$ cat config.mk
export PLATFORM = asap7
export DESIGN_NAME = fifo_wr_arbiter_flat
export DESIGN_NICKNAME = d
export VERILOG_FILES = /design/src/rtl/fifo_wr_arbiter_if.sv /design/src/rtl/fifo_wr_arbiter.sv /design/src/flat_wrapper.sv
export SDC_FILE = /design/constraint.sdc
export NUM_CORES = 1
export LEC_CHECK = 0
export BUFFER_PORTS_ARGS = -buffer_cell BUFx2_ASAP7_75t_R
export CORE_UTILIZATION = 47
export CORNER = BC
export CTS_CLUSTER_DIAMETER = 40
export DETAILED_ROUTE_END_ITERATION = 12
export PLACE_DENSITY = 0.81
export SETUP_SLACK_MARGIN = 30.0
export SYNTH_ARGS = -nofsm -noshare
export SYNTH_HDL_FRONTEND = slang
export SYNTH_SLANG_ARGS = --single-unit
$ cat constraint.sdc
# times in ps, capacitances in fF
create_clock -name w_Clk -period 260 [get_ports w_Clk]
set_clock_uncertainty 10 [all_clocks]
set_input_delay 52 -clock w_Clk [delete_from_list [all_inputs] [get_ports w_Clk]]
set_output_delay 52 -clock w_Clk [all_outputs]
set_load 2 [all_outputs]
$ cat src/rtl/fifo_wr_arbiter_if.sv
// Requester/FIFO-side bundle for fifo_wr_arbiter: requester handshakes in,
// FIFO write port and grant status out.
`timescale 1ns/1ps
interface fifo_wr_arbiter_if #(
  parameter int data_Size = 8,
  parameter int num_Req   = 4
);
  localparam int ID_W = $clog2(num_Req);

  logic [num_Req-1:0]           req_Valid;
  logic [num_Req*data_Size-1:0] req_Data;
  logic [num_Req-1:0]           req_Ready;
  logic                         fifo_Full;
  logic [data_Size-1:0]         write_Data;
  logic                         w_Inc;
  logic [ID_W-1:0]              grant_Id;
  logic                         busy;

  modport master (
    output req_Valid, req_Data, fifo_Full,
    input  req_Ready, write_Data, w_Inc, grant_Id, busy
  );

  modport slave (
    input  req_Valid, req_Data, fifo_Full,
    output req_Ready, write_Data, w_Inc, grant_Id, busy
  );
endinterface

$ cat src/rtl/fifo_wr_arbiter.sv
// Round-robin burst arbiter feeding one FIFO write port from num_Req requesters.
// Each grant moves up to burst_Len beats; arbitration takes one idle cycle.
`timescale 1ns/1ps
module fifo_wr_arbiter #(
  parameter int data_Size = 8,
  parameter int num_Req   = 4,
  parameter int burst_Len = 4
) (
  input logic          w_Clk,
  input logic          w_Rst,
  fifo_wr_arbiter_if.slave bus
);
  // state | meaning
  // IDLE  | no grant; pick next valid requester after last_grant
  // GRANT | grant_id owns the FIFO until burst end or its valid drops
  typedef enum logic {IDLE, GRANT} state_t;

  localparam int ID_W  = $clog2(num_Req);
  localparam int CNT_W = $clog2(burst_Len) + 1;

  state_t             state_q, state_d;
  logic [ID_W-1:0]    grant_q, grant_d;
  logic [ID_W-1:0]    last_q, last_d;
  logic [CNT_W-1:0]   cnt_q, cnt_d;
  logic [ID_W-1:0]    pick, idx;
  logic [ID_W:0]      sum;
  logic               pick_ok;
  logic [num_Req-1:0] ready;
  logic               inc;
  logic [data_Size-1:0] wdata;
  logic [data_Size-1:0] words [num_Req];

  for (genvar k = 0; k < num_Req; k++) begin : g_unpack
    assign words[k] = bus.req_Data[k*data_Size +: data_Size];
  end

  // Scan from the farthest offset down so the nearest valid requester wins.
  always_comb begin
    pick    = '0;
    pick_ok = 1'b0;
    sum     = '0;
    idx     = '0;
    for (int i = num_Req; i >= 1; i--) begin
      sum = {1'b0, last_q} + (ID_W+1)'(i);
      if (sum >= (ID_W+1)'(num_Req))
        sum = sum - (ID_W+1)'(num_Req);
      idx = ID_W'(sum);
      if (bus.req_Valid[idx]) begin
        pick    = idx;
        pick_ok = 1'b1;
      end
    end
  end

  always_comb begin
    state_d = state_q;
    grant_d = grant_q;
    last_d  = last_q;
    cnt_d   = cnt_q;
    ready   = '0;
    inc     = 1'b0;
    wdata   = '0;
    case (state_q)
      IDLE: begin
        if (pick_ok) begin
          grant_d = pick;
          cnt_d   = '0;
          state_d = GRANT;
        end
      end
      GRANT: begin
        ready[grant_q] = ~bus.fifo_Full;
        inc            = bus.req_Valid[grant_q] & ~bus.fifo_Full;
        wdata          = words[grant_q];
        if (!bus.req_Valid[grant_q]) begin
          state_d = IDLE;
          last_d  = grant_q;
        end else if (inc) begin
          cnt_d = cnt_q + 1'b1;
          if (cnt_q == CNT_W'(burst_Len - 1)) begin
            state_d = IDLE;
            last_d  = grant_q;
          end
        end
      end
      default: state_d = IDLE;
    endcase
  end

  always_ff @(posedge w_Clk or negedge w_Rst) begin
    if (!w_Rst) begin
      state_q <= IDLE;
      grant_q <= '0;
      last_q  <= ID_W'(num_Req - 1);
      cnt_q   <= '0;
    end else begin
      state_q <= state_d;
      grant_q <= grant_d;
      last_q  <= last_d;
      cnt_q   <= cnt_d;
    end
  end

  assign bus.req_Ready  = ready;
  assign bus.w_Inc      = inc;
  assign bus.write_Data = wdata;
  assign bus.grant_Id   = grant_q;
  assign bus.busy       = (state_q == GRANT);
endmodule

$ cat src/flat_wrapper.sv
// flat-port wrapper written by rule: the top's interface ports become plain ports
module fifo_wr_arbiter_flat 
#(
  parameter int data_Size = 8,
  parameter int num_Req   = 4,
  parameter int burst_Len = 4
)
  (w_Clk, w_Rst, bus_req_Valid, bus_req_Data, bus_fifo_Full, bus_req_Ready, bus_write_Data, bus_w_Inc, bus_grant_Id, bus_busy);
  fifo_wr_arbiter_if #(.data_Size(data_Size), .num_Req(num_Req)) bus_i ();
  input logic w_Clk;
  input logic w_Rst;
  input wire logic [$bits(bus_i.req_Valid)-1:0] bus_req_Valid;
  input wire logic [$bits(bus_i.req_Data)-1:0] bus_req_Data;
  input wire logic [$bits(bus_i.fifo_Full)-1:0] bus_fifo_Full;
  output wire logic [$bits(bus_i.req_Ready)-1:0] bus_req_Ready;
  output wire logic [$bits(bus_i.write_Data)-1:0] bus_write_Data;
  output wire logic [$bits(bus_i.w_Inc)-1:0] bus_w_Inc;
  output wire logic [$bits(bus_i.grant_Id)-1:0] bus_grant_Id;
  output wire logic [$bits(bus_i.busy)-1:0] bus_busy;
  assign bus_i.req_Valid = bus_req_Valid;
  assign bus_i.req_Data = bus_req_Data;
  assign bus_i.fifo_Full = bus_fifo_Full;
  assign bus_req_Ready = bus_i.req_Ready;
  assign bus_write_Data = bus_i.write_Data;
  assign bus_w_Inc = bus_i.w_Inc;
  assign bus_grant_Id = bus_i.grant_Id;
  assign bus_busy = bus_i.busy;
  fifo_wr_arbiter #(.data_Size(data_Size), .num_Req(num_Req), .burst_Len(burst_Len)) u_core (.w_Clk(w_Clk), .w_Rst(w_Rst), .bus(bus_i));
endmodule
==> results.cfg, run 1 <==
[outcome]
run_status = finished, final reports clean

[final_layout]
area.growth.synth_to_final_pct = 42.84
insertedDiodeCount = 0
final_layout_size_suffix_gt1_frac = 0.5907
final_net_count = 234
final_design_utilization = 0.7142

[logic_synthesis]
ys.flop_type = DFFASRHQNx1
post-synth-top-count-cell = AO21x1
synth.top_cells.by_count = AO21x1, AND2x2, INVx1, OA211x2, OR2x2
synth-seq-area-share = 0.2189
post_synth_inst_count = 129
postSynth.asyncResetShare = 1.000
synth.lib_cells_used.distinct = 25
synth.top_cells.by_area = DFFASRHQNx1, AO21x1, AND2x2, OA211x2, OR2x2
synth.top_cell.area_share = 0.2189
syn-cell-area_sq_um = 13.85
synth_largest_area_cell = DFFASRHQNx1
avgSynthCellArea_sq_um = 0.1074
ys_seq_elements = 8
yosysWarningCount = 1

[run]
max-cap-violations = 0

[clock_network]
clk-insertion-delay-late_ps = 27
ctsLongestPathBuffers = 2
cts.htree.levels = 1
cts-root-buf = BUFx2
cts.hold.buffers_added = 0
cts_tree = done
clock_sink_count = 8
numCtsBuffers = 3
clkSlewWorstSetupHoldPaths_ps = 11

[drt]
route.antenna.remaining_nets = 0
initialDrtViolationCount = 55
drt_wl_total_um = 368
drtPass1Iterations = 4
total_vias_in_the_final_route = 1427
remaining_drc_errors = 0
routed_wire_length_per_instance_um = 1.593
drt-vias-per-instance = 6.177

[global_routing]
grt.total_usage = 0.08434
grt-ovfl-total = 0
maximum_number_of_pins_on_one_net_before_global_route_repair = 20
first_pass_grt_wire_length_um = 617
grt_pass1_vias = 1458

[floorplan]
design.die.area_sq_um = 55.18
rows = 19
dieWidth_um = 7.428
die_height_um = 7.428
coreArea_sq_um = 27.70
floorplan.initialDensity = 0.5000
boundaryPins = 55

[timing]
max_clock_freq_mhz = 4002
totalNegativeSetupSlack_ps = 0
period_minus_slack_ps = 249.8
max_slew.worst_pin.slew_ps = 68.15
slew_violations = 0
slew_headroom = 0.7870
final-setup-viol-count = 0
final-hold-violation-count = 0
final_min_period_over_clock_period = 0.9609
setup_repair_after_global_routing_missed_its_margin = yes
hold_slack_ps = 11.88

[place]
place.detailed.hpwl_um = 295.2
gp_routability_congestion = 0.5117
port_buffers = 54

[power]
power.ir.vdd_worst_mv = 15.21
p_leak_nw = 11.65
p_per_area_nw_per_um2 = 33330

[worst_setup_path]
endpoint_kind = output pin
worstPathArrival_ps = 188
critPathRequiredTime_ps = 198
timing.critical_path.buf_inv = 2
crit_path_max_incr_delay_ps = 49
crit_path_cell_trace = BUFx6f, AND2x2, AO21x1, OR2x2, OA211x2, BUFx3
worstSetupStartpointType = register
critical_path.slowest_cell = DFFASRHQNx1
cp_top_family = flip-flops
timing.critical_path.fanout_max = 7
worst-setup-path-type = register to output pin

[worst_hold_path]
min-delay-path-class = primary input to asynchronous set/reset pin
[state kept, by name, indices dropped and copies added (netlist names)]
signal,count
u_core.cnt_q,3
u_core.bus.busy,1
u_core.bus.grant_Id,2
u_core.last_q,2
[through the flow]
step | total power [W] | worst slack (ps) | instance area (sq um) | std cells
6_report | 0.0006594 | 10.15 | 19.79 | 231
4_1_cts | 0.0006587 | 11.64 | 19.73 | 231
5_1_grt | 0.0006836 | 6.827 | 19.79 | 231
3_3_place_gp | 0.0005803 | 21.02 | 18.88 | 224
3_5_place_dp | 0.0005863 | 18.97 | 18.88 | 224
2_1_floorplan | 0.0004958 | 44.47 | 14.16 | 136
[power breakdown]
part,internal [W],switching (W),total (W)
sequential,0.0000824,0.0000268,0.000109
clock,0.0000154,0.0000153,0.0000307
combinational,0.000290,0.000230,0.000520
[cells by family (layout without fill, tap and decap cells)]
| family | after synthesis | count (layout) | share of synthesized area |
|---|---|---|---|
| simple gates | 51 | 51 | 0.3295 |
| other cells | 1 | 8 | 0.003158 |
| flops | 8 | 8 | 0.2189 |
| buf+inv | 23 | 80 | 0.09684 |
| compound gates | 46 | 46 | 0.3516 |
[final timing paths]
kind,from,end,slack [ps],cells after the start
worst min register to register,u_core.cnt_q[1]$_DFFE_PN0P_,u_core.cnt_q[1]$_DFFE_PN0P_,49,2
worst max register to register,u_core.bus.grant_Id[0]$_DFFE_PN0P_,u_core.last_q[0]$_DFFE_PN1P_,59,7
worst max-delay path,u_core.bus.grant_Id[0]$_DFFE_PN0P_,bus_write_Data[5],10,6
min in group w_Clk,u_core.cnt_q[1]$_DFFE_PN0P_,u_core.cnt_q[1]$_DFFE_PN0P_,49,2
worst min-delay path,w_Rst,u_core.bus.busy$_DFF_PN0_,12,1
max in group asynchronous,w_Rst,u_core.last_q[0]$_DFFE_PN1P_,207,1
[what timing repair did]
action	in CTS	in global routing
setup endpoints to repair	9	9
pin swaps	8	3
gates cloned	2	0
setup buffers	2	0
resized for setup	17	1
[metal layers]
layer | global-route usage | routed length (um) | up-vias
M7 | 0 | 0 | -
M1 | - | - | 564
M4 | 0.05725 | 54 | 31
M2 | 0.1514 | 112 | 722
M3 | 0.1736 | 180 | 110
M6 | 0 | 0 | 0
M5 | 0.03030 | 19 | 0
[placed cells by master, fill, tap and decap left out, drive strengths merged]
cell type,n
OR3,6
AND3,7
TIEHI,8
AO221,2
NOR2,4
AOI21,1
DFFASRHQN,8
BUF,65
INV,15
NAND2,5
AOI22,1
OR2,10
AOI211,1
AND2,17
OA31,1
OR4,2
OA211,11
AO21,23
OA21,6
[area by class of cell]
type                       count  area (sq um)
inverter                      15        0.7144
multi-input combinational     97         9.550
sequential                     8         3.033
tie                            8        0.3499
fill                         171         7.917
timing repair buffer          62         4.811
tap                           38         1.108
clock buffer                   3        0.2187
No activity file was read; power rests on OpenSTA's default activity.
==> run 2: changes to the inputs <==
--- a/config.mk
+++ b/config.mk
@@ -10,8 +10,8 @@
 export CORNER = BC
 export CTS_CLUSTER_DIAMETER = 40
 export DETAILED_ROUTE_END_ITERATION = 12
-export PLACE_DENSITY = 0.81
-export SETUP_SLACK_MARGIN = 30.0
+export PLACE_DENSITY = 0.84
+export SETUP_SLACK_MARGIN = 40.0
 export SYNTH_ARGS = -nofsm -noshare
 export SYNTH_HDL_FRONTEND = slang
 export SYNTH_SLANG_ARGS = --single-unit
==> constraint.sdc (replaced) <==
# times in ps, capacitances in fF
create_clock -name w_Clk -period 260 [get_ports w_Clk]
set_clock_uncertainty 10 [all_clocks]
set_input_delay 39 -clock w_Clk [delete_from_list [all_inputs] [get_ports w_Clk]]
set_output_delay 39 -clock w_Clk [all_outputs]
set_load 2 [all_outputs]
==> run 2 against run 1 <==
  * Critical path depth unchanged
  * Register-to-register slack about the same
  * Clock power about the same
==> results.cfg, run 2 (synthesized netlist as in run 1, its figures left out) <==
[outcome]
run_status = finished, final reports clean

[power]
p_clk_frac = 0.046
p_per_area_nw_per_um2 = 33310
power.internal_w = 0.0003929
share_seq_of_total_power = 0.164
power_frac_comb = 0.790
switching_power_w = 0.0002769
power_switching_share = 0.4134
p_leak_nw = 12.07
power.ir.vdd_worst_mv = 15.03

[final_layout]
mostFrequentLayoutCell = BUFx2
final_layout_size_suffix_gt1_frac = 0.5928
final_design_utilization = 0.7258
largest_register = u_core.cnt_q
area.growth.synth_to_final_pct = 45.16
final_cells = 232
final_net_count = 235
final_cell_mix = BUFx2, AO21x1, BUFx3
largest_register_ff_count = 3
insertedDiodeCount = 0

[place]
post-place-ws_ps = 32.33
place.detailed.hpwl_um = 294.7
gp_routability_congestion = 0.5230
dp.cells = 224
port_buffers = 54

[clock_network]
numCtsBuffers = 3
cts.htree.levels = 1
cts_tree = done
ctsLongestPathBuffers = 2
clock_sink_count = 8
clkSlewWorstSetupHoldPaths_ps = 12
clk-insertion-delay-late_ps = 28
cts-root-buf = BUFx2

[timing]
final-setup-viol-count = 0
hold_slack_ps = 10.13
totalNegativeSetupSlack_ps = 0
slew_violations = 0
period_minus_slack_ps = 240.2
max_clock_freq_mhz = 4163
final_min_period_over_clock_period = 0.9239
final-hold-violation-count = 0
timing.final.ws_setup_ps = 19.79
slew_headroom = 0.7958
setup_repair_after_global_routing_missed_its_margin = yes
max_slew.worst_pin.slew_ps = 65.34

[worst_setup_path]
critPathRequiredTime_ps = 211
worst-setup-path-type = register to output pin
endpoint_kind = output pin
crit_path_cell_trace = BUFx6f, INVx6, AO21x1, OR2x2, OA211x2, BUFx3
worst_flop_to_flop_path_startpoint = u_core.bus.grant_Id[0]$_DFFE_PN0P_
worstSetupStartpointType = register
timing.critical_path.buf_inv = 3
timing.critical_path.fanout_max = 19
critical_path.slowest_cell = DFFASRHQNx1
crit_start = u_core.bus.grant_Id[0]$_DFFE_PN0P_
cp_top_family = flip-flops
worstPathArrival_ps = 191
crit_path_max_incr_delay_ps = 50

[drt]
routed_wire_length_per_instance_um = 1.599
route.antenna.remaining_nets = 0
drtPass1Iterations = 2
drt_wl_total_um = 371
drt-vias-per-instance = 6.336
initialDrtViolationCount = 26
total_vias_in_the_final_route = 1470
remaining_drc_errors = 0

[global_routing]
grt-ovfl-total = 0
maximum_number_of_pins_on_one_net_before_global_route_repair = 20
first_pass_grt_wire_length_um = 614
grt.total_usage = 0.08305
grt_pass1_vias = 1393

[worst_hold_path]
min-delay-path-class = primary input to asynchronous set/reset pin

[floorplan]
dieWidth_um = 7.428
die_height_um = 7.428
design.die.area_sq_um = 55.18
boundaryPins = 55
floorplan.initialDensity = 0.5000
coreArea_sq_um = 27.70
rows = 19

[run]
max-cap-violations = 0
==> run 2: cell count changes in the layout (fill, tap and decap cells not counted), sizes merged <==
cell	before	now
BUF	65	66
==> run 2: metrics by stage <==
stage	power, W	area [sq um]
6_report	0.0006698	20.11
5_1_grt	0.0006927	20.11
4_1_cts	0.0006598	19.80
3_5_place_dp	0.0005861	18.88
3_3_place_gp	0.0005795	18.88
2_1_floorplan	0.0004958	14.16
==> run 2: layout make-up <==
cell class                 instances  area [sq um]
clock buffer                       3        0.2187
multi-input combinational         97         9.783
tie                                8        0.3499
sequential                         8         3.033
timing repair buffer              63         4.884
inverter                          15        0.7290
tap                               38         1.108
fill                             157         7.596
==> run 2: repair_timing <==
action,CTS,global route
gates resized for setup,17,6
hold buffers,1,0
endpoints found under the setup margin,9,9
setup buffers,2,0
pin swaps,8,4
cloned,2,0
hold endpoints to repair,6,0
==> run 2: final timing paths <==
| check | endpoint | slack (ps) | depth (start not counted) |
|---|---|---|---|
| setup / recovery | bus_write_Data[7] | 20 | 6 |
| max in group asynchronous | u_core.last_q[0]$_DFFE_PN1P_ | 208 | 2 |
| setup reg to reg | u_core.last_q[0]$_DFFE_PN1P_ | 58 | 7 |
| min in group w_Clk | u_core.bus.grant_Id[0]$_DFFE_PN0P_ | 37 | 4 |
| hold / removal | u_core.bus.busy$_DFF_PN0_ | 10 | 2 |
| hold reg to reg | u_core.cnt_q[1]$_DFFE_PN0P_ | 48 | 2 |
==> run 2: power groups by stage <==
stage | clock (W) | sequential, W | combinational [W]
2_1_floorplan | 0 | 0.000101 | 0.000395
3_3_place_gp | 0 | 0.000107 | 0.000473
3_5_place_dp | 0 | 0.000107 | 0.000479
4_1_cts | 0.0000310 | 0.000109 | 0.000520
5_1_grt | 0.0000328 | 0.000111 | 0.000549
6_report | 0.0000309 | 0.000110 | 0.000529
==> run 2: worst register-to-register path: cells and delay by family (launching register included) <==
kind / cells / stage delay [ps]
compound gates: 2 / 48
flops: 1 / 50
simple gates: 3 / 43
buf+inv: 2 / 37
==> run 2: layer usage <==
metal / GRT usage / routed length, um
M5: 0.02069 / 13
M6: 0 / 0
M3: 0.1636 / 179
M7: 0 / 0
M2: 0.1624 / 116
M4: 0.06014 / 62
